This design was run with modified .lib files in place of the original ASAP7 PDK's. Gate delays, capacitances and power were changed (see the excerpt below), so these are not the results of the original ASAP7. The PDK's .lef, .gds and wire RC files are unchanged.

==> config.mk <==
export PLATFORM = asap7
export DESIGN_NAME = seq_minterm_detector_flat
export DESIGN_NICKNAME = d
export VERILOG_FILES = /design/src/rtl/seq_minterm_detector_pkg.sv /design/src/rtl/seq_minterm_detector_if.sv /design/src/rtl/seq_minterm_detector_tt_lut.sv /design/src/rtl/seq_minterm_detector.sv /design/src/flat_wrapper.sv
export SDC_FILE = /design/constraint.sdc
export NUM_CORES = 1
export LEC_CHECK = 0
export BC_NLDM_LIB_FILES = /design/modified/asap7sc7p5t_AO_RVT_FF_nldm_211120.lib /design/modified/asap7sc7p5t_INVBUF_RVT_FF_nldm_220122.lib /design/modified/asap7sc7p5t_OA_RVT_FF_nldm_211120.lib /design/modified/asap7sc7p5t_SIMPLE_RVT_FF_nldm_211120.lib /design/modified/asap7sc7p5t_SEQ_RVT_FF_nldm_220123.lib
export BUFFER_PORTS_ARGS = -buffer_cell BUFx2_ASAP7_75t_R
export CAP_MARGIN = 25
export CORE_MARGIN = 2
export CORE_UTILIZATION = 52
export CORNER = BC
export DETAILED_ROUTE_END_ITERATION = 10
export HOLD_SLACK_MARGIN = 15.0
export PLACE_DENSITY = 0.77
export SYNTH_ARGS = -nofsm -noshare
export SYNTH_HDL_FRONTEND = slang
export SYNTH_SLANG_ARGS = --single-unit
export TNS_END_PERCENT = 1
==> constraint.sdc <==
# times in ps, capacitances in fF
create_clock -name clk -period 270 [get_ports clk]
set_input_delay 27 -clock clk [delete_from_list [all_inputs] [get_ports clk]]
set_output_delay 27 -clock clk [all_outputs]
set_load 2 [all_outputs]
==> src/rtl/seq_minterm_detector_pkg.sv <==
// Shared definitions for the sequential minterm detector: input modes, FSM state
// encodings and the default truth table.
package seq_minterm_detector_pkg;

    localparam logic MODE_PAR = 1'b0;
    localparam logic MODE_SER = 1'b1;

    // Minterms 2,5,7,11,13,14 of a 4-input function.
    localparam logic [15:0] DEFAULT_TT_N4 = 16'h68A4;

    typedef enum logic [1:0] {
        ST_PAR      = 2'd0,
        ST_SER_FILL = 2'd1,
        ST_SER_RUN  = 2'd2
    } state_e;

endpackage

==> src/rtl/seq_minterm_detector_if.sv <==
// Beat, table-write and result signals of the minterm detector, bundled with
// master (stimulus side) and slave (detector side) views.
interface seq_minterm_detector_if #(
    parameter int unsigned N     = 4,
    parameter int unsigned CNT_W = 8
);
    logic             mode;
    logic             in_valid;
    logic [N-1:0]     in_vec;
    logic             in_bit;
    logic             tt_we;
    logic [N-1:0]     tt_addr;
    logic             tt_data;
    logic             clr_count;
    logic             f;
    logic             f_valid;
    logic             window_full;
    logic [CNT_W-1:0] hit_count;

    modport master (
        output mode, in_valid, in_vec, in_bit, tt_we, tt_addr, tt_data, clr_count,
        input  f, f_valid, window_full, hit_count
    );

    modport slave (
        input  mode, in_valid, in_vec, in_bit, tt_we, tt_addr, tt_data, clr_count,
        output f, f_valid, window_full, hit_count
    );
endinterface

==> src/rtl/seq_minterm_detector_tt_lut.sv <==
// Run-time writable truth table: one bit per minterm, one write port and one
// combinational read port; a read in the write cycle sees the old contents.
module seq_minterm_detector_tt_lut
    import seq_minterm_detector_pkg::*;
#(
    parameter int unsigned       N          = 4,
    parameter logic [(2**N)-1:0] DEFAULT_TT = DEFAULT_TT_N4
) (
    input  logic         clk,
    input  logic         rst,
    input  logic         we,
    input  logic [N-1:0] waddr,
    input  logic         wdata,
    input  logic [N-1:0] raddr,
    output logic         rdata
);

    logic [(2**N)-1:0] table_r;

    // Table storage: reset restores the default function, otherwise single-bit writes.
    always_ff @(posedge clk) begin
        if (rst) begin
            table_r <= DEFAULT_TT;
        end else if (we) begin
            table_r[waddr] <= wdata;
        end else begin
            table_r <= table_r;
        end
    end

    assign rdata = table_r[raddr];

endmodule

==> src/rtl/seq_minterm_detector.sv <==
// Programmable N-input minterm detector: parallel or sliding-window serial evaluation
// against a writable truth table, with registered result and saturating hit counter.
module seq_minterm_detector
    import seq_minterm_detector_pkg::*;
#(
    parameter int unsigned       N          = 4,
    parameter logic [(2**N)-1:0] DEFAULT_TT = DEFAULT_TT_N4,
    parameter int unsigned       CNT_W      = 8
) (
    input logic                   clk,
    input logic                   rst,
    seq_minterm_detector_if.slave bus
);

    localparam int unsigned       FILL_W    = $clog2(N + 1);
    localparam logic [FILL_W-1:0] FILL_FULL = FILL_W'(N);
    localparam logic [FILL_W-1:0] FILL_LAST = FILL_W'(N - 1);
    localparam logic [CNT_W-1:0]  CNT_MAX   = {CNT_W{1'b1}};
    localparam logic [CNT_W-1:0]  CNT_ONE   = {{(CNT_W-1){1'b0}}, 1'b1};

    state_e            state_r;
    logic [N-2:0]      sr_r;
    logic [FILL_W-1:0] fill_r;
    logic              f_r;
    logic              f_valid_r;
    logic              window_full_r;
    logic [CNT_W-1:0]  hit_count_r;

    state_e            state_nxt_s;
    logic [N-2:0]      sr_nxt_s;
    logic [FILL_W-1:0] fill_nxt_s;
    logic              f_nxt_s;
    logic              f_valid_nxt_s;
    logic [CNT_W-1:0]  hit_count_nxt_s;
    logic [N-1:0]      win_s;
    logic [N-1:0]      rd_addr_s;
    logic              tt_rd_s;
    logic              fill_ready_s;
    logic [FILL_W-1:0] fill_inc_s;

    seq_minterm_detector_tt_lut #(
        .N          (N),
        .DEFAULT_TT (DEFAULT_TT)
    ) u_tt_lut (
        .clk   (clk),
        .rst   (rst),
        .we    (bus.tt_we),
        .waddr (bus.tt_addr),
        .wdata (bus.tt_data),
        .raddr (rd_addr_s),
        .rdata (tt_rd_s)
    );

    // Window assembly and table address select; newest serial bit is the LSB.
    always_comb begin
        win_s        = {sr_r, bus.in_bit};
        fill_ready_s = (fill_r >= FILL_LAST);
        if (fill_ready_s) begin
            fill_inc_s = FILL_FULL;
        end else begin
            fill_inc_s = fill_r + {{(FILL_W-1){1'b0}}, 1'b1};
        end
        if (bus.mode == MODE_PAR) begin
            rd_addr_s = bus.in_vec;
        end else begin
            rd_addr_s = win_s;
        end
    end

    // Next-state and next-output computation. PAR always leaves the shift register and
    // fill cleared, so the first serial beat after a mode switch starts a fresh window.
    always_comb begin
        state_nxt_s   = state_r;
        sr_nxt_s      = sr_r;
        fill_nxt_s    = fill_r;
        f_nxt_s       = f_r;
        f_valid_nxt_s = 1'b0;
        if (bus.mode == MODE_PAR) begin
            state_nxt_s = ST_PAR;
            sr_nxt_s    = {(N-1){1'b0}};
            fill_nxt_s  = {FILL_W{1'b0}};
            if (bus.in_valid) begin
                f_nxt_s       = tt_rd_s;
                f_valid_nxt_s = 1'b1;
            end else begin
                f_valid_nxt_s = 1'b0;
            end
        end else begin
            if (bus.in_valid) begin
                sr_nxt_s   = win_s[N-2:0];
                fill_nxt_s = fill_inc_s;
                if (fill_ready_s) begin
                    f_nxt_s       = tt_rd_s;
                    f_valid_nxt_s = 1'b1;
                end else begin
                    f_valid_nxt_s = 1'b0;
                end
            end else begin
                f_valid_nxt_s = 1'b0;
            end
            if (fill_nxt_s == FILL_FULL) begin
                state_nxt_s = ST_SER_RUN;
            end else begin
                state_nxt_s = ST_SER_FILL;
            end
        end
    end

    // Hit counter: clear wins over a same-cycle hit; saturates instead of wrapping.
    always_comb begin
        hit_count_nxt_s = hit_count_r;
        if (bus.clr_count) begin
            hit_count_nxt_s = {CNT_W{1'b0}};
        end else if (f_valid_nxt_s && f_nxt_s && (hit_count_r != CNT_MAX)) begin
            hit_count_nxt_s = hit_count_r + CNT_ONE;
        end else begin
            hit_count_nxt_s = hit_count_r;
        end
    end

    // FSM, window state and all registered outputs.
    always_ff @(posedge clk) begin
        if (rst) begin
            state_r       <= ST_PAR;
            sr_r          <= {(N-1){1'b0}};
            fill_r        <= {FILL_W{1'b0}};
            f_r           <= 1'b0;
            f_valid_r     <= 1'b0;
            window_full_r <= 1'b0;
            hit_count_r   <= {CNT_W{1'b0}};
        end else begin
            state_r       <= state_nxt_s;
            sr_r          <= sr_nxt_s;
            fill_r        <= fill_nxt_s;
            f_r           <= f_nxt_s;
            f_valid_r     <= f_valid_nxt_s;
            window_full_r <= (state_nxt_s == ST_SER_RUN);
            hit_count_r   <= hit_count_nxt_s;
        end
    end

    assign bus.f           = f_r;
    assign bus.f_valid     = f_valid_r;
    assign bus.window_full = window_full_r;
    assign bus.hit_count   = hit_count_r;

endmodule

==> src/flat_wrapper.sv <==
// flat-port wrapper written by rule: the top's interface ports become plain ports
module seq_minterm_detector_flat import seq_minterm_detector_pkg::*;
#(
    parameter int unsigned       N          = 4,
    parameter logic [(2**N)-1:0] DEFAULT_TT = DEFAULT_TT_N4,
    parameter int unsigned       CNT_W      = 8
)
  (clk, rst, bus_mode, bus_in_valid, bus_in_vec, bus_in_bit, bus_tt_we, bus_tt_addr, bus_tt_data, bus_clr_count, bus_f, bus_f_valid, bus_window_full, bus_hit_count);
  seq_minterm_detector_if #(.N(N), .CNT_W(CNT_W)) bus_i ();
  input logic clk;
  input logic rst;
  input wire logic [$bits(bus_i.mode)-1:0] bus_mode;
  input wire logic [$bits(bus_i.in_valid)-1:0] bus_in_valid;
  input wire logic [$bits(bus_i.in_vec)-1:0] bus_in_vec;
  input wire logic [$bits(bus_i.in_bit)-1:0] bus_in_bit;
  input wire logic [$bits(bus_i.tt_we)-1:0] bus_tt_we;
  input wire logic [$bits(bus_i.tt_addr)-1:0] bus_tt_addr;
  input wire logic [$bits(bus_i.tt_data)-1:0] bus_tt_data;
  input wire logic [$bits(bus_i.clr_count)-1:0] bus_clr_count;
  output wire logic [$bits(bus_i.f)-1:0] bus_f;
  output wire logic [$bits(bus_i.f_valid)-1:0] bus_f_valid;
  output wire logic [$bits(bus_i.window_full)-1:0] bus_window_full;
  output wire logic [$bits(bus_i.hit_count)-1:0] bus_hit_count;
  assign bus_i.mode = bus_mode;
  assign bus_i.in_valid = bus_in_valid;
  assign bus_i.in_vec = bus_in_vec;
  assign bus_i.in_bit = bus_in_bit;
  assign bus_i.tt_we = bus_tt_we;
  assign bus_i.tt_addr = bus_tt_addr;
  assign bus_i.tt_data = bus_tt_data;
  assign bus_i.clr_count = bus_clr_count;
  assign bus_f = bus_i.f;
  assign bus_f_valid = bus_i.f_valid;
  assign bus_window_full = bus_i.window_full;
  assign bus_hit_count = bus_i.hit_count;
  seq_minterm_detector #(.N(N), .DEFAULT_TT(DEFAULT_TT), .CNT_W(CNT_W)) u_core (.clk(clk), .rst(rst), .bus(bus_i));
endmodule
==> asap7_excerpts/config.mk <==
# From asap7/config.mk (excerpt)
# The design's config.mk overrides what is set with ?=.
export DONT_USE_CELLS          = *x1p*_ASAP7* *xp*_ASAP7*
export DONT_USE_CELLS          += SDF* ICG*
export IO_PLACER_H             ?= M4
export IO_PLACER_V             ?= M5
export MIN_ROUTING_LAYER       ?= M2
export MIN_CLK_ROUTING_LAYER   ?= M4
export MAX_ROUTING_LAYER       ?= M7
==> asap7_excerpts/tech.lef <==
# From asap7/lef/asap7_tech_1x_201209.lef (excerpt)
LAYER M1
  TYPE ROUTING ;
  DIRECTION VERTICAL ;
  PITCH 0.036 ;
  WIDTH 0.018 ;
END M1
LAYER M2
  TYPE ROUTING ;
  DIRECTION HORIZONTAL ;
  WIDTH 0.018 ;
  PITCH 0.045 0.036 ;
END M2
LAYER M3
  TYPE ROUTING ;
  DIRECTION VERTICAL ;
  PITCH 0.036 ;
  WIDTH 0.018 ;
END M3
LAYER M4
  TYPE ROUTING ;
  DIRECTION HORIZONTAL ;
  PITCH 0.048 ;
  WIDTH 0.024 ;
END M4
LAYER M5
  TYPE ROUTING ;
  DIRECTION VERTICAL ;
  PITCH 0.048 ;
  WIDTH 0.024 ;
END M5
LAYER M6
  TYPE ROUTING ;
  DIRECTION HORIZONTAL ;
  PITCH 0.064 ;
  WIDTH 0.032 ;
END M6
LAYER M7
  TYPE ROUTING ;
  DIRECTION VERTICAL ;
  PITCH 0.064 ;
  WIDTH 0.032 ;
  TYPE ROUTING ;
  DIRECTION VERTICAL ;
END M7
# From asap7/lef/asap7sc7p5t_28_R_1x_220121a.lef (excerpt)
SITE asap7sc7p5t
  CLASS CORE ;
  SIZE 0.054 BY 0.270 ;
END asap7sc7p5t
==> asap7_excerpts/setRC.tcl <==
# From asap7/setRC.tcl (excerpt)
# kohm/um and fF/um, for estimates until the routed wires are extracted.
set_layer_rc -layer M2 -resistance 4.62311E-02 -capacitance 1.84542E-01
set_layer_rc -layer M3 -resistance 3.63251E-02 -capacitance 1.53955E-01
set_layer_rc -layer M4 -resistance 2.03083E-02 -capacitance 1.89434E-01
set_layer_rc -layer M5 -resistance 1.93005E-02 -capacitance 1.71593E-01
set_layer_rc -layer M6 -resistance 1.18619E-02 -capacitance 1.76146E-01
set_layer_rc -layer M7 -resistance 1.25311E-02 -capacitance 1.47030E-01
set_wire_rc -signal -resistance 3.23151E-02 -capacitance 1.73323E-01
set_wire_rc -clock -resistance 5.13971E-02 -capacitance 1.44549E-01
==> asap7_excerpts/modified/cells.lib <==
/* Modified .lib (not the original ASAP7 values) */
/* Excerpt of the modified library that the flow read. It holds, for a selection of cell families,
   the type with the most total area after synthesis of run 1. Some cells of the worst setup path
   after synthesis of run 1 are included. Delay tables are given for some arcs of that path, cut to
   the rows and columns near its slews and loads. Of an arc's conditions, only those that set its
   delay on the path are kept. The other tables are samples, cut to their first index points. Units
   and nominal conditions, the same in each file, are given once. Everything else is left out. */
/* /design/modified/asap7sc7p5t_AO_RVT_FF_nldm_211120.lib (modified) */
library (asap7sc7p5t_AO_RVT_FF_nldm_211120) {
  delay_model : table_lookup;
  capacitive_load_unit (1,ff);
  leakage_power_unit : "1pW";
  time_unit : "1ps";
  voltage_unit : "1V";
  nom_voltage : 0.77;
  lu_table_template (delay_template_7x7_x1) {
    variable_1 : input_net_transition;
    variable_2 : total_output_net_capacitance;
  }
  power_lut_template (power_template_7x7_x1) {
    variable_1 : input_transition_time;
    variable_2 : total_output_net_capacitance;
  }
  cell (AO21x1_ASAP7_75t_R) {
    area : 0.08748;
    leakage_power () {
      value : 84.4756;
    }
    pin (Y) {
      direction : output;
      function : "(A1 * A2) + (B)";
      max_capacitance : 46.08;
      internal_power () {
        related_pin : "B";
        when : "(!A1 * !A2)";
        rise_power (power_template_7x7_x1) {
          index_1 ("5, 10, 20");
          index_2 ("0.72, 1.44");
          values ( \
            "0.103387, 0.108251", \
            "0.0984231, 0.102425", \
            "0.0955164, 0.0991443" \
          );
        }
      }
    }
    pin (A1) {
      direction : input;
      capacitance : 0.818411;
    }
    pin (A2) {
      direction : input;
      capacitance : 0.837108;
    }
    pin (B) {
      direction : input;
      capacitance : 0.837491;
    }
  }
  cell (AO32x1_ASAP7_75t_R) {
    area : 0.11664;
    pin (Y) {
      direction : output;
      function : "(A1 * A2 * A3) + (B1 * B2)";
      max_capacitance : 46.08;
      timing () {
        related_pin : "B1";
        timing_sense : positive_unate;
        timing_type : combinational;
        when : "(A1 * A2 * !A3 * B2)";
        cell_rise (delay_template_7x7_x1) {
          index_1 ("20, 40");
          index_2 ("2.88, 5.76, 11.52");
          values ( \
            "38.06, 49.0031, 69.576", \
            "43.8013, 54.8955, 75.541" \
          );
        }
      }
    }
    pin (A1) {
      direction : input;
      capacitance : 0.733832;
    }
    pin (A2) {
      direction : input;
      capacitance : 0.620053;
    }
    pin (A3) {
      direction : input;
      capacitance : 0.683031;
    }
    pin (B1) {
      direction : input;
      capacitance : 0.6414;
    }
    pin (B2) {
      direction : input;
      capacitance : 0.584877;
    }
  }
}
/* /design/modified/asap7sc7p5t_INVBUF_RVT_FF_nldm_220122.lib (modified) */
library (asap7sc7p5t_INVBUF_RVT_FF_nldm_211120) {
  lu_table_template (delay_template_7x7_x1) {
    variable_1 : input_net_transition;
    variable_2 : total_output_net_capacitance;
  }
  cell (BUFx2_ASAP7_75t_R) {
    area : 0.0729;
    leakage_power () {
      value : 53.0569;
    }
    pin (Y) {
      direction : output;
      function : "A";
      max_capacitance : 92.16;
      timing () {
        related_pin : "A";
        timing_sense : positive_unate;
        timing_type : combinational;
        cell_rise (delay_template_7x7_x1) {
          index_1 ("5, 10");
          index_2 ("1.44, 2.88, 5.76");
          values ( \
            "11.4214, 13.4798, 17.1297", \
            "12.7938, 14.8469, 18.4991" \
          );
        }
      }
    }
    pin (A) {
      direction : input;
      capacitance : 0.727073;
    }
  }
  cell (INVx1_ASAP7_75t_R) {
    area : 0.04374;
    leakage_power () {
      value : 40.1179;
    }
    pin (Y) {
      direction : output;
      function : "!A";
      max_capacitance : 46.08;
      timing () {
        related_pin : "A";
        timing_sense : negative_unate;
        timing_type : combinational;
        cell_rise (delay_template_7x7_x1) {
          index_1 ("5, 10");
          index_2 ("0.72, 1.44, 2.88");
          values ( \
            "8.08245, 11.1557, 17.1736", \
            "10.3825, 13.7727, 19.7635" \
          );
        }
      }
    }
    pin (A) {
      direction : input;
      capacitance : 0.704227;
    }
  }
}
/* /design/modified/asap7sc7p5t_OA_RVT_FF_nldm_211120.lib (modified) */
library (asap7sc7p5t_OA_RVT_FF_nldm_211120) {
  lu_table_template (delay_template_7x7_x1) {
    variable_1 : input_net_transition;
    variable_2 : total_output_net_capacitance;
  }
  power_lut_template (power_template_7x7_x1) {
    variable_1 : input_transition_time;
    variable_2 : total_output_net_capacitance;
  }
  cell (OA211x2_ASAP7_75t_R) {
    area : 0.11664;
    leakage_power () {
      value : 110.969;
    }
    pin (Y) {
      direction : output;
      function : "(A1 * B * C) + (A2 * B * C)";
      max_capacitance : 92.16;
      internal_power () {
        related_pin : "C";
        when : "(!A1 * A2 * B)";
        rise_power (power_template_7x7_x1) {
          index_1 ("5, 10, 20");
          index_2 ("1.44, 2.88, 5.76");
          values ( \
            "0.212846, 0.218411, 0.226975", \
            "0.210873, 0.216249, 0.224887", \
            "0.208423, 0.212964, 0.215613" \
          );
        }
      }
    }
    pin (A1) {
      direction : input;
      capacitance : 0.708927;
    }
    pin (A2) {
      direction : input;
      capacitance : 0.747249;
    }
    pin (B) {
      direction : input;
      capacitance : 0.572492;
    }
    pin (C) {
      direction : input;
      capacitance : 0.585912;
    }
  }
  cell (OA21x2_ASAP7_75t_R) {
    area : 0.10206;
    pin (Y) {
      direction : output;
      function : "(A1 * B) + (A2 * B)";
      max_capacitance : 92.16;
      timing () {
        related_pin : "A2";
        timing_sense : positive_unate;
        timing_type : combinational;
        cell_rise (delay_template_7x7_x1) {
          index_1 ("5, 10, 20, 40");
          index_2 ("1.44, 2.88, 5.76");
          values ( \
            "22.365, 26.0979, 32.5233", \
            "24.3911, 28.1235, 34.5416", \
            "28.3986, 32.1213, 38.5424", \
            "33.8814, 37.7012, 44.2229" \
          );
        }
      }
    }
    pin (A1) {
      direction : input;
      capacitance : 0.810048;
    }
    pin (A2) {
      direction : input;
      capacitance : 0.849522;
    }
    pin (B) {
      direction : input;
      capacitance : 0.833581;
    }
  }
}
/* /design/modified/asap7sc7p5t_SIMPLE_RVT_FF_nldm_211120.lib (modified) */
library (asap7sc7p5t_SIMPLE_RVT_FF_nldm_250407) {
  lu_table_template (delay_template_7x7) {
    variable_1 : input_net_transition;
    variable_2 : total_output_net_capacitance;
  }
  cell (AND2x2_ASAP7_75t_R) {
    area : 0.08748;
    cell_leakage_power : 67.6282;
    leakage_power () {
      value : 67.6282;
    }
    pin (Y) {
      direction : output;
      function : "(A * B)";
      max_capacitance : 92.16;
    }
    pin (A) {
      direction : input;
      capacitance : 0.520285;
    }
    pin (B) {
      direction : input;
      capacitance : 0.53085;
    }
  }
  cell (AND3x1_ASAP7_75t_R) {
    area : 0.08748;
    pin (Y) {
      direction : output;
      function : "(A * B * C)";
      max_capacitance : 46.08;
      timing () {
        related_pin : "C";
        timing_sense : positive_unate;
        timing_type : combinational;
        cell_rise (delay_template_7x7) {
          index_1 ("20, 40");
          index_2 ("0.72, 1.44");
          values ( \
            "27.9338, 31.7691", \
            "30.4727, 34.4151" \
          );
        }
      }
    }
    pin (A) {
      direction : input;
      capacitance : 0.601056;
    }
    pin (B) {
      direction : input;
      capacitance : 0.563451;
    }
    pin (C) {
      direction : input;
      capacitance : 0.593784;
    }
  }
  cell (NAND2x1_ASAP7_75t_R) {
    area : 0.08748;
    cell_leakage_power : 77.4042;
    leakage_power () {
      value : 77.4042;
    }
    pin (Y) {
      direction : output;
      function : "(!A) + (!B)";
      max_capacitance : 46.08;
      timing () {
        related_pin : "A";
        timing_sense : negative_unate;
        timing_type : combinational;
        cell_rise (delay_template_7x7) {
          index_1 ("5, 10");
          index_2 ("0.72, 1.44, 2.88");
          values ( \
            "9.38348, 11.8062, 16.5157", \
            "11.3667, 13.8039, 18.5454" \
          );
        }
      }
    }
    pin (A) {
      direction : input;
      capacitance : 0.971082;
    }
    pin (B) {
      direction : input;
      capacitance : 0.972495;
    }
  }
  cell (NOR2x1_ASAP7_75t_R) {
    area : 0.08748;
    cell_leakage_power : 31.1936;
    leakage_power () {
      value : 31.1936;
    }
    pin (Y) {
      direction : output;
      function : "(!A * !B)";
      max_capacitance : 46.08;
      timing () {
        related_pin : "A";
        timing_sense : negative_unate;
        timing_type : combinational;
        cell_rise (delay_template_7x7) {
          index_1 ("5, 10");
          index_2 ("0.72, 1.44");
          values ( \
            "7.89409, 10.0919", \
            "9.31204, 11.58" \
          );
        }
      }
    }
    pin (A) {
      direction : input;
      capacitance : 1.03497;
    }
    pin (B) {
      direction : input;
      capacitance : 1.04898;
    }
  }
  cell (OR3x1_ASAP7_75t_R) {
    area : 0.08748;
    cell_leakage_power : 93.1926;
    leakage_power () {
      value : 93.1926;
    }
    pin (Y) {
      direction : output;
      function : "(A) + (B) + (C)";
      max_capacitance : 46.08;
    }
    pin (A) {
      direction : input;
      capacitance : 0.640621;
    }
    pin (B) {
      direction : input;
      capacitance : 0.600923;
    }
    pin (C) {
      direction : input;
      capacitance : 0.633343;
    }
  }
  cell (OR4x1_ASAP7_75t_R) {
    area : 0.10206;
    pin (Y) {
      direction : output;
      function : "(A) + (B) + (C) + (D)";
      max_capacitance : 46.08;
      timing () {
        related_pin : "C";
        timing_sense : positive_unate;
        timing_type : combinational;
        cell_fall (delay_template_7x7) {
          index_1 ("20, 40, 80");
          index_2 ("0.72, 1.44");
          values ( \
            "36.5262, 40.3087", \
            "40.4535, 44.3789", \
            "46.5854, 50.6129" \
          );
        }
      }
    }
    pin (A) {
      direction : input;
      capacitance : 0.643791;
    }
    pin (B) {
      direction : input;
      capacitance : 0.601372;
    }
    pin (C) {
      direction : input;
      capacitance : 0.600087;
    }
    pin (D) {
      direction : input;
      capacitance : 0.617834;
    }
  }
  cell (XNOR2x2_ASAP7_75t_R) {
    area : 0.16038;
    cell_leakage_power : 97.25;
    leakage_power () {
      value : 97.25;
    }
    pin (Y) {
      direction : output;
      function : "(A * B) + (!A * !B)";
      max_capacitance : 92.16;
      timing () {
        related_pin : "A";
        timing_sense : non_unate;
        timing_type : combinational;
        cell_rise (delay_template_7x7) {
          index_1 ("5, 10, 20");
          index_2 ("1.44, 2.88");
          values ( \
            "21.7721, 24.1528", \
            "22.9852, 25.3717", \
            "25.1085, 27.4919" \
          );
        }
      }
    }
    pin (A) {
      direction : input;
      capacitance : 1.02813;
    }
    pin (B) {
      direction : input;
      capacitance : 0.963623;
    }
  }
}
/* /design/modified/asap7sc7p5t_SEQ_RVT_FF_nldm_220123.lib (modified) */
library (asap7sc7p5t_SEQ_RVT_FF_nldm_220123) {
  lu_table_template (delay_template_7x7) {
    variable_1 : input_net_transition;
    variable_2 : total_output_net_capacitance;
  }
  power_lut_template (passive_power_template_7x1) {
    variable_1 : input_transition_time;
  }
  cell (DFFHQNx1_ASAP7_75t_R) {
    area : 0.2916;
    leakage_power () {
      value : 114.53;
    }
    pin (QN) {
      direction : output;
      function : "IQN";
      max_capacitance : 46.08;
      timing () {
        related_pin : "CLK";
        timing_sense : non_unate;
        timing_type : rising_edge;
        cell_fall (delay_template_7x7) {
          index_1 ("5, 10");
          index_2 ("2.88, 5.76");
          values ( \
            "39.9029, 48.4085", \
            "41.3712, 49.8758" \
          );
        }
      }
    }
    pin (CLK) {
      direction : input;
      capacitance : 0.725594;
      internal_power () {
        when : "(!D * !QN)";
        fall_power (passive_power_template_7x1) {
          index_1 ("5, 10");
          values ( \
            "0.649645, 0.644401" \
          );
        }
      }
    }
    pin (D) {
      direction : input;
      capacitance : 0.863676;
    }
    ff (IQN,IQNN) {
      clocked_on : "CLK";
      next_state : "!D";
    }
  }
}
(results with the modified .lib)
### Use of the excerpt's cells after synthesis of run 1

Cells by type:

| cell | number | area (um^2) |
|---|---|---|
| DFFHQNx1 | 33 | 9.623 |
| OA211x2 | 23 | 2.683 |
| AO21x1 | 19 | 1.662 |
| NAND2x1 | 17 | 1.487 |
| AND2x2 | 16 | 1.400 |
| OR3x1 | 14 | 1.225 |
| INVx1 | 24 | 1.050 |
| AND3x1 | 9 | 0.787 |
| NOR2x1 | 7 | 0.612 |
| OA21x2 | 6 | 0.612 |
| BUFx2 | 6 | 0.437 |
| AO32x1 | 3 | 0.350 |
| XNOR2x2 | 2 | 0.321 |
| OR4x1 | 3 | 0.306 |
| types not in the excerpt (13) | 43 | 5.293 |
| all cells | 225 | 27.848 |

### Slew, load and delay along the worst setup path after synthesis of run 1

No wires, ideal clock.

| launch | value |
|---|---|
| path kind | register to register |
| clock arrival at the launching flip-flop | 0.0 ps |

Arcs:

| cell | arc | edges | input transition (ps) | fanout | load capacitance (fF) | cell delay (ps) | output arrival (ps) |
|---|---|---|---|---|---|---|---|
| DFFHQNx1 | CLK to QN | rise to fall | 0.0 | 5 | 3.57 | 40.5 | 40.5 |
| OA21x2 | B to Y | fall to fall | 26.8 | 2 | 2.25 | 29.4 | 69.9 |
| AO21x1 | A2 to Y | fall to fall | 15.1 | 6 | 4.90 | 36.2 | 106.1 |
| OR4x1 | C to Y | fall to fall | 36.5 | 1 | 1.26 | 42.7 | 148.7 |
| AOI221x1 | C to Y | fall to rise | 17.4 | 1 | 0.64 | 16.0 | 164.8 |
| AO32x1 | B1 to Y | rise to rise | 29.1 | 3 | 2.99 | 41.1 | 205.9 |
| AND3x1 | C to Y | rise to rise | 31.5 | 1 | 0.85 | 30.1 | 236.0 |
| OA21x2 | A2 to Y | rise to rise | 15.6 | 1 | 0.86 | 25.2 | 261.1 |

| end of the path | value |
|---|---|
| arrival time | 261.1 ps |
| data required time | 255.5 ps |
| slack | -5.6 ps |

(results with the modified .lib)
==> qor.yml, run 1 <==
fin_util: 0.6782
setup_viol: 2
dp_hpwl_um: 424.2
cts_buffers: 5
cp_data_required_time_ps: 300
detailroute.wirelength.m4_um: 50
end_kind: "flip-flop"
grt_max_degree: 17
drc: 0
slew_headroom: 0.7952
cts_tree: "done"
maximum_vdd_ir_drop_mv: 2.433
final_critical_path_time_including_i_o_delays_and_setup_ps: 271.0
floorplan.initialDensity: 0.5482
synth_seq_area_share: 0.3455
grt_first_pass_wirelength_um: 864
wl_m3_um: 251
finish.net_count: 301
report.final.hold_viol_count: 0
worst_ep_arrival_time_ps: 301
ctsRootBufferMaster: "BUFx2"
detail_route.wirelength.m2_um: 217
synth.largest_area_cell: "DFFHQNx1"
i_o_buffers: 26
cellInternalPower_uw: 212.8
final-max-slew-violation-count: 0
via_count_of_the_first_global_routing_pass: 1962
max_h_tree_level: 2
total_via_count_in_the_routed_design: 2155
setup.worst_path.start_class: "flip-flop"
average_size_of_a_mapped_cell_sq_um: 0.1238
worst-path-max-fanout: 5
finClkSkew_ps: 4.427
dp_slack_ps: -25.53
drt_pre_antenna_iters: 3
route.top_layer_used: "M5"
dieArea_sq_um: 128.1
pwr-share-seq: 0.486
hold_ws_ps: 20.59
finalNonFillerCells: 338
floorplan.rows: 26
gp_routability_congestion: 0.5583
run_status: "finished, violations left"
final.setup.worst_slack_ps: -0.9867
yosysWarningCount: 1
power.density_cell_area_nw_per_um2: 10140
hold_class: "input port to flip-flop"
comb_power_share: 0.204
fmax_mhz: 3690
yosys_register_bits: 33
power.net_switching_uw: 136.5
overflow: 0
gr-usage-all-layers: 0.05204
ant_nets: 0
io-pin-count: 27
cts_max_path_buffers: 2
avgViaCountPerCell: 6.376
antenna_cells_inserted: 0
post_drt_wl_per_cell_um: 1.577
netlist_area_sq_um: 27.85
transition_at_the_pin_with_the_smallest_max_transition_slack_ps: 65.55
synth_fp_nets: 241
p_leak_uw: 0.02024
netlist-cell-type-count: 27
area_growth_pct: 23.72
die_width_um: 11.32
max-cap-violations: 0
crit_type: "flip-flop to flip-flop"
detail_route.wirelength_um: 533
worst_setup_hold_path_clk_slew_ps: 27
layout-drive-gt1-share: 0.4650
failed_checks: "setup timing"
synth_largest_type_area_fraction: 0.3455
clock_power_share: 0.310
rsz0062_at_grt: "yes"
synth_area_leaders: "DFFHQNx1, OA211x2, AO21x1"
place_inst: 326
power_switching_share: 0.3907
cts_sinks: 33
final.period_utilization: 1.004
post_synthesis_cells: 225
clock_latency_ps: 39
die_y_um: 11.32
detail_route.iter0.violations: 67
floorplan_core_area_sq_um: 50.80
[synth_stat cells (all sizes together)]
cell type,count
AND2,16
AND3,9
AND4,4
AO21,20
AO32,3
AOI21,2
AOI211,1
AOI22,3
AOI221,4
BUF,6
DFFHQN,33
INV,26
NAND2,19
NAND3,2
NOR2,7
OA21,6
OA211,23
OAI21,10
OR2,12
OR3,14
OR4,3
XNOR2,2
[power groups by stage]
stage	Clock [uW]	Combinational [uW]	Sequential (uW)
floorplan	0	50.4	176
global placement	0	69.4	176
detailed placement	0	69.9	176
CTS	109	71.3	170
global route	114	74.5	170
finish	108	71.2	170
[flip-flops by register name (all words and copies together), names as in the netlist]
signal	flops
u_core.u_tt_lut.table_r	16
u_core.bus.hit_count	8
u_core.fill_r	3
u_core.sr_r	3
u_core.bus.f	1
u_core.bus.f_valid	1
u_core.bus.window_full	1
[placed cells by master, fill, tap and decap left out, types with 2 or more instances in the layout]
master | netlist | layout
OR4x1 | 3 | 3
OR3x1 | 14 | 14
AOI22x1 | 3 | 3
INVx1 | 24 | 23
NAND3x1 | 2 | 2
INVx3 | 0 | 2
AND4x1 | 4 | 4
OA21x2 | 6 | 6
OAI21x1 | 10 | 10
OR2x2 | 11 | 11
AND2x4 | 0 | 2
AO32x1 | 3 | 3
AOI221x1 | 4 | 4
NAND2x1 | 17 | 17
BUFx3 | 0 | 32
DFFHQNx1 | 33 | 33
AND2x2 | 16 | 14
AOI21x1 | 2 | 2
AND3x1 | 9 | 9
INVx2 | 1 | 2
XNOR2x2 | 2 | 2
AO21x2 | 1 | 2
OA211x2 | 23 | 23
NAND2x2 | 2 | 2
AO21x1 | 19 | 18
BUFx2 | 6 | 32
NOR2x1 | 7 | 7
[final timing paths]
path / slack [ps] / cells past startpoint / startpoint / endpoint
setup reg to reg: -1 / 7 / u_core.sr_r[1] / u_core.bus.hit_count[2]
hold reg to reg: 54 / 2 / u_core.bus.f / u_core.bus.f
hold / removal: 21 / 3 / rst / u_core.bus.f_valid
setup / recovery: -1 / 7 / u_core.sr_r[1] / u_core.bus.hit_count[2]
[cells by family (layout without fill, tap and decap cells)]
logic type	Yosys count	in the layout	share of synthesized area
simple gates	86	86	0.2864
compound gates	72	72	0.2958
buf+inv	32	93	0.06073
xor+xnor	2	2	0.01152
flops	33	33	0.3455
[layer usage]
layer,global-route usage,vias up
M5,0.01344,0
M2,0.1118,1135
M4,0.02487,16
M1,-,914
M7,0,-
M3,0.1026,90
M6,0,0
[worst max-delay path, stage by stage (launching register included)]
cell	delay, ps
DFFHQNx1	43
INVx2	19
AND2x4	24
OA211x2	34
AOI221x1	36
AO32x1	57
XNOR2x2	27
AND2x4	20
[timing repair]
action | 4_1_cts | 5_1_grt
setup endpoints to repair | 5 | 6
hold buffers | 1 | 0
resized for setup | 2 | 0
hold endpoints to repair | 1 | 0
pin swaps | 6 | 1
setup buffers | 3 | 0
[metrics by stage]
stage	total power (uW)	instance area (sq um)	setup TNS (ps)
after CTS	350.1	34.45	-1.960
after global placement	245.7	33.39	-128.4
after global routing	358.2	34.45	-24.80
final	349.3	34.45	-1.189
after floorplan	226.5	27.88	-3.081
after detailed placement	246.2	33.39	-142.1
[area by class of cell]
cell class              instances  area (sq um)
repair buffers                 59         4.768
clock inverters                 3        0.2479
flip-flops and latches         33         9.623
multi-input cells             160         16.66
well taps                      52         1.516
clock buffers                   5        0.3645
fillers                       293         16.34
inverters                      26         1.268
(Power assumes the default switching activity.)
==> run 2: changes to the inputs <==
--- a/config.mk
+++ b/config.mk
@@ -9,11 +9,12 @@
 export BUFFER_PORTS_ARGS = -buffer_cell BUFx2_ASAP7_75t_R
 export CAP_MARGIN = 25
 export CORE_MARGIN = 2
-export CORE_UTILIZATION = 52
+export CORE_UTILIZATION = 54
 export CORNER = BC
+export CTS_BUF_LIST = BUFx8_ASAP7_75t_R
 export DETAILED_ROUTE_END_ITERATION = 10
 export HOLD_SLACK_MARGIN = 15.0
-export PLACE_DENSITY = 0.77
+export PLACE_DENSITY = 0.79
 export SYNTH_ARGS = -nofsm -noshare
 export SYNTH_HDL_FRONTEND = slang
 export SYNTH_SLANG_ARGS = --single-unit
(results with the modified .lib)
==> run 2 against run 1 <==
Net effect:
- the flow still finishes with violations (setup timing)
- global-route usage grew 0.26 points
- maximum frequency grew 0.13%
- die area shrank 2.4%
- via count shrank 0.51%
- clock-buffer cell count is the same
- critical path depth is the same
- largest cell class unchanged
==> qor.yml, run 2 (synthesized netlist as in run 1, its figures left out) <==
run_status: "finished, violations left"  # unchanged
failed_checks: "setup timing"  # unchanged
cts_tree: "done"  # unchanged
drt_pre_antenna_iters: 4  # was 3
cp_data_required_time_ps: 295  # was 300 ps
area_growth_pct: 25.08  # was 23.72%
overflow: 0  # unchanged
crit_type: "flip-flop to flip-flop"  # unchanged
dp_slack_ps: -24.20  # was -25.53 ps
final-max-slew-violation-count: 0  # unchanged
slew_headroom: 0.7816  # was 0.7952
power_switching_share: 0.3499  # was 0.3907
avgViaCountPerCell: 6.362  # was 6.376
floorplan.initialDensity: 0.5565  # was 0.5482
layout-drive-gt1-share: 0.4632  # was 0.4650
place_inst: 329  # was 326
multiInputGateArea_sq_um: 16.66  # unchanged
setup.worst_path.start_class: "flip-flop"  # unchanged
pwr-share-seq: 0.461  # was 0.486
hold_ws_ps: 16.03  # was 20.59 ps
finalPower_uw: 371.7  # was 349.3 uW
largest_register: "u_core.u_tt_lut.table_r"  # unchanged
report.final.hold_viol_count: 0  # unchanged
via_count_of_the_first_global_routing_pass: 2030  # was 1962
floorplan_core_area_sq_um: 50.04  # was 50.80 sq um
detail_route.wirelength_um: 535  # was 533 um
timing.reg2reg.setup_slack_ps: -0.6  # was -1 ps
hold_class: "input port to flip-flop"  # unchanged
worst_ep_arrival_time_ps: 295  # was 301 ps
end_kind: "flip-flop"  # unchanged
rsz0062_at_grt: "yes"  # unchanged
setup_viol: 1  # was 2
floorplan.rows: 26  # unchanged
regArea_sq_um: 9.623  # unchanged
max-cap-violations: 0  # unchanged
hold_start: "rst"  # unchanged
comb_power_share: 0.193  # was 0.204
gp_routability_congestion: 0.5762  # was 0.5583
fmax_mhz: 3695  # was 3690 MHz
detail_route.iter0.violations: 38  # was 67
ctsRootBufferMaster: "BUFx8"  # was BUFx2
drc: 0  # unchanged
cts_max_path_buffers: 2  # unchanged
transition_at_the_pin_with_the_smallest_max_transition_slack_ps: 69.87  # was 65.55 ps
dieArea_sq_um: 125.0  # was 128.1 sq um
final.setup.worst_slack_ps: -0.6436  # was -0.9867 ps
max_h_tree_level: 2  # unchanged
dp_hpwl_um: 434.8  # was 424.2 um
p_leak_uw: 0.02046  # was 0.02024 uW
cts_buffers: 5  # unchanged
die_width_um: 11.18  # was 11.32 um
finClkSkew_ps: 1.741  # was 4.427 ps
cts_sinks: 33  # unchanged
cts_hold_buffers: 0  # was 1
io-pin-count: 27  # unchanged
grt_first_pass_wirelength_um: 909  # was 864 um
worst-path-max-fanout: 3  # was 5
cellInternalPower_uw: 241.6  # was 212.8 uW
die_y_um: 11.18  # was 11.32 um
final.fill_count: 271  # was 293
final.period_utilization: 1.002  # was 1.004
flip_flop_count_of_the_largest_register_after_layout: 16  # unchanged
power.net_switching_uw: 130.1  # was 136.5 uW
startpoint: "u_core.fill_r[0]"  # was u_core.sr_r[1]
antenna_cells_inserted: 0  # unchanged
layout_common_cells: "BUFx3, DFFHQNx1, BUFx2"  # was DFFHQNx1, BUFx2, BUFx3
clock_power_share: 0.346  # was 0.310
post_drt_wl_per_cell_um: 1.588  # was 1.577 um
grt_max_degree: 17  # unchanged
maximum_vdd_ir_drop_mv: 2.864  # was 2.433 mV
clock_latency_ps: 33  # was 39 ps
finalNonFillerCells: 337  # was 338
power.density_cell_area_nw_per_um2: 10670  # was 10140 nW/um^2
gr-usage-all-layers: 0.05467  # was 0.05204
worst_setup_hold_path_clk_slew_ps: 11  # was 27 ps
i_o_buffers: 26  # unchanged
finish.net_count: 301  # unchanged
total_via_count_in_the_routed_design: 2144  # was 2155
final_critical_path_time_including_i_o_delays_and_setup_ps: 270.6  # was 271.0 ps
reg2reg_from: "u_core.fill_r[0]"  # was u_core.sr_r[1]
ant_nets: 0  # unchanged
-- run 2: area by class of cell --
cell class	count	area share
Multi-Input combinational cell	160	0.4784
Timing Repair Buffer	59	0.1373
Sequential cell	33	0.2763
Tap cell	52	0.04353
Clock inverter	2	0.002930
Clock buffer	5	0.02512
Inverter	26	0.03642
-- run 2: routing by layer --
metal  track usage  wire length [um]
M2          0.1170               209
M3          0.1131               270
M4         0.01774                40
M5         0.01593                15
M6               0                 0
M7               0                 0
-- run 2: repair_timing --
| item | in CTS | in global routing |
|---|---|---|
| resized for setup | 0 | 2 |
| setup buffers | 0 | 1 |
| pin swaps | 1 | 6 |
| endpoints found under the hold margin | 0 | 0 |
| endpoints found under the setup margin | 1 | 7 |
-- run 2: power by group through the flow --
stage               sequential (uW)  clock, uW  combinational, uW
finish                          171        129               71.7
global route                    171        136               75.0
CTS                             171        129               71.3
detailed placement              176          0               71.1
global placement                176          0               70.3
floorplan                       176          0               50.4
-- run 2: path summary, 6_finish.rpt --
check | end | cells after the start
min reg2reg | u_core.bus.f | 2
min | u_core.bus.f_valid | 2
max | u_core.bus.hit_count[3] | 7
max reg2reg | u_core.bus.hit_count[3] | 7
-- run 2: critical path, stage by stage, from the launching register on --
cell	delay, ps
DFFHQNx1	40
OA21x2	33
AO21x2	30
OR4x1	40
AOI221x1	18
AO32x1	41
AND3x1	33
OA21x2	26
-- run 2: stage by stage --
step | util | area (sq um) | TNS (ps)
after floorplan | - | 27.88 | -3.081
after global placement | 0.6725 | 33.65 | -104.7
after detailed placement | 0.6725 | 33.65 | -123.6
after CTS | 0.6920 | 34.63 | 0
after global routing | 0.6961 | 34.83 | -10.47
final | 0.6961 | 34.83 | -0.6436
==> run 3: changes to the inputs <==
--- a/config.mk
+++ b/config.mk
@@ -9,12 +9,14 @@
 export BUFFER_PORTS_ARGS = -buffer_cell BUFx2_ASAP7_75t_R
 export CAP_MARGIN = 25
 export CORE_MARGIN = 2
-export CORE_UTILIZATION = 54
+export CORE_UTILIZATION = 55
 export CORNER = BC
 export CTS_BUF_LIST = BUFx8_ASAP7_75t_R
 export DETAILED_ROUTE_END_ITERATION = 10
+export GPL_TIMING_DRIVEN = 0
 export HOLD_SLACK_MARGIN = 15.0
-export PLACE_DENSITY = 0.79
+export PLACE_DENSITY = 0.78
+export SETUP_SLACK_MARGIN = 40.0
 export SYNTH_ARGS = -nofsm -noshare
 export SYNTH_HDL_FRONTEND = slang
 export SYNTH_SLANG_ARGS = --single-unit
==> constraint.sdc (replaced) <==
# times in ps, capacitances in fF
create_clock -name clk -period 286 [get_ports clk]
set_input_delay 28.6 -clock clk [delete_from_list [all_inputs] [get_ports clk]]
set_output_delay 28.6 -clock clk [all_outputs]
set_load 2 [all_outputs]
(results with the modified .lib)
==> run 3 against run 2 <==
Net effect:
- the flow now finishes without violations
- hold slack better by 1.1 ps
- final area decreased by 3.3%
- critical path depth is the same
- clock skew increased by 0.070 ps
- clock-buffer cell count unchanged
- sequential share of layout area grew 0.96 points
- total power decreased by 6.5%
- clock power decreased by 6%
- register-to-register slack better by 20 ps
- combinational power decreased by 9.2%
- via count unchanged
- sequential power down 5%
==> qor.yml, run 3 (synthesized netlist as in run 1, its figures left out) <==
run_status: "finished, final reports clean"  # was finished, violations left
detail_route.wirelength.m2_um: 217  # was 209 um
setup_viol: 0  # was 1
cellInternalPower_uw: 226.6  # was 241.6 uW
cp_data_required_time_ps: 318  # was 295 ps
detailroute.wirelength.m4_um: 40  # unchanged
area_growth_pct: 20.89  # was 25.08%
transition_at_the_pin_with_the_smallest_max_transition_slack_ps: 64.76  # was 69.87 ps
grt_first_pass_wirelength_um: 865  # was 909 um
die_width_um: 11.12  # was 11.18 um
detail_route.iter0.violations: 56  # was 38
antenna_cells_inserted: 0  # unchanged
floorplan_core_area_sq_um: 47.39  # was 50.04 sq um
r2r_path_end: "u_core.bus.hit_count[3]"  # unchanged
final-max-slew-violation-count: 0  # unchanged
startpoint: "u_core.bus.hit_count[3]"  # was u_core.fill_r[0]
final.fill_count: 266  # was 271
overflow: 0  # unchanged
end_kind: "flip-flop"  # unchanged
p_leak_uw: 0.01958  # was 0.02046 uW
io-pin-count: 27  # unchanged
ant_nets: 0  # unchanged
power_switching_share: 0.3483  # was 0.3499
place_area_sq_um: 31.16  # was 33.65 sq um
dp_hpwl_um: 402.9  # was 434.8 um
finClkSkew_ps: 1.811  # was 1.741 ps
layout-drive-gt1-share: 0.4359  # was 0.4632
finished_layout_cell_area_sq_um: 33.67  # was 34.83 sq um
fmax_mhz: 3746  # was 3695 MHz
i_o_buffers: 25  # was 26
comb_power_share: 0.187  # was 0.193
power.density_cell_area_nw_per_um2: 10330  # was 10670 nW/um^2
floorplan.initialDensity: 0.5877  # was 0.5565
detail_route.wirelength_um: 523  # was 535 um
drc: 0  # unchanged
gp_routability_congestion: 0.5543  # was 0.5762
clock_latency_ps: 33  # about the same
via_count_of_the_first_global_routing_pass: 1981  # was 2030
rsz0062_at_grt: "yes"  # unchanged
fin_util: 0.7105  # was 0.6961
cts_max_path_buffers: 2  # unchanged
max_h_tree_level: 2  # unchanged
hold_class: "input port to flip-flop"  # unchanged
dieArea_sq_um: 123.5  # was 125.0 sq um
worst_ep_arrival_time_ps: 299  # was 295 ps
drt_pre_antenna_iters: 2  # was 4
finalNonFillerCells: 323  # was 337
floorplan.rows: 25  # was 26
setup.worst_path.start_class: "flip-flop"  # unchanged
timing.reg2reg.setup_slack_ps: 19  # was -0.6 ps
clock_power_share: 0.348  # was 0.346
final_critical_path_time_including_i_o_delays_and_setup_ps: 266.9  # was 270.6 ps
hold_ws_ps: 17.14  # was 16.03 ps
mostFrequentLayoutCell: "DFFHQNx1"
total_via_count_in_the_routed_design: 2144  # unchanged
maximum_vdd_ir_drop_mv: 3.089  # was 2.864 mV
cts_buffers: 5  # unchanged
die_y_um: 11.12  # was 11.18 um
power.net_switching_uw: 121.1  # was 130.1 uW
cts_sinks: 33  # unchanged
max-cap-violations: 0  # unchanged
flip_flop_count_of_the_largest_register_after_layout: 16  # unchanged
grt_max_degree: 11  # was 17
avgViaCountPerCell: 6.638  # was 6.362
ctsRootBufferMaster: "BUFx8"  # unchanged
report.final.hold_viol_count: 0  # unchanged
end_of_the_critical_path: "u_core.bus.hit_count[3]"  # unchanged
rr_worst_depth: 7  # unchanged
cts_tree: "done"  # unchanged
pwr-share-seq: 0.465  # was 0.461
gr-usage-all-layers: 0.05315  # was 0.05467
finish.net_count: 289  # was 301
slew_headroom: 0.7976  # was 0.7816
worst-path-max-fanout: 7  # was 3
wl_m3_um: 250  # was 270 um
setup_total_negative_slack_ps: 0  # was -0.6436 ps
place_inst: 300  # was 329
final.period_utilization: 0.9333  # was 1.002
worst_setup_hold_path_clk_slew_ps: 11  # about the same
layout_common_cells: "DFFHQNx1, BUFx2, INVx1"  # was BUFx3, DFFHQNx1, BUFx2
reg2reg_from: "u_core.bus.hit_count[3]"  # was u_core.fill_r[0]
post_drt_wl_per_cell_um: 1.619  # was 1.588 um
largest_register: "u_core.u_tt_lut.table_r"  # unchanged
crit_type: "flip-flop to flip-flop"  # unchanged
run 3: power by group through the flow:
stage | sequential [uW] | clock, uW | combinational [uW]
floorplan | 166 | 0 | 47.6
global placement | 167 | 0 | 59.0
detailed placement | 167 | 0 | 59.3
CTS | 162 | 121 | 64.0
global route | 162 | 128 | 68.2
finish | 162 | 121 | 65.1
run 3: through the flow:
| stage | setup WS, ps | total power [uW] |
|---|---|---|
| after floorplan | 14.14 | 213.8 |
| after global placement | -30.22 | 225.5 |
| after detailed placement | -31.93 | 225.8 |
| after CTS | 17.91 | 347.0 |
| after global routing | 12.32 | 357.8 |
| final | 19.07 | 347.7 |
run 3: worst min path at each step:
stage,slack (ps),to,cells past startpoint,start
6_report,17,u_core.bus.f_valid,2,rst
5_1_grt,17,u_core.bus.f_valid,2,rst
4_1_cts,17,u_core.bus.f_valid,2,rst
3_5_place_dp,53,u_core.bus.f_valid,2,rst
3_3_place_gp,53,u_core.bus.f,2,u_core.bus.f
2_1_floorplan,49,u_core.bus.f_valid,2,rst
run 3: cell type report:
type	count	area [sq um]	share of cell area
clock inverter	2	0.1021	0.003032
multi-input combinational	160	16.66	0.4950
timing repair buffer	41	3.222	0.09571
clock buffer	5	0.8748	0.02599
buffer	6	0.4520	0.01343
inverter	26	1.268	0.03768
tap	50	1.458	0.04331
sequential	33	9.623	0.2858
run 3: what timing repair did:
item	in CTS	in global routing
endpoints found under the setup margin	9	9
gates resized for setup	3	0
setup buffers	13	3
hold buffers	0	0
pin swaps	12	6
hold endpoints to repair	0	0
run 3: critical path: stages (launching register included):
cell	delay [ps]
DFFHQNx1	45
OR4x1	50
NOR2x1	20
NOR2x1	26
AND3x1	29
AO32x1	42
AND3x1	27
OA21x2	26
run 3: per-layer routing:
metal  GRT usage  part of all wire
M2        0.1110              0.41
M3        0.1068              0.48
M4       0.02237             0.076
M5       0.01733             0.029
M6             0                 0
M7             0                 0
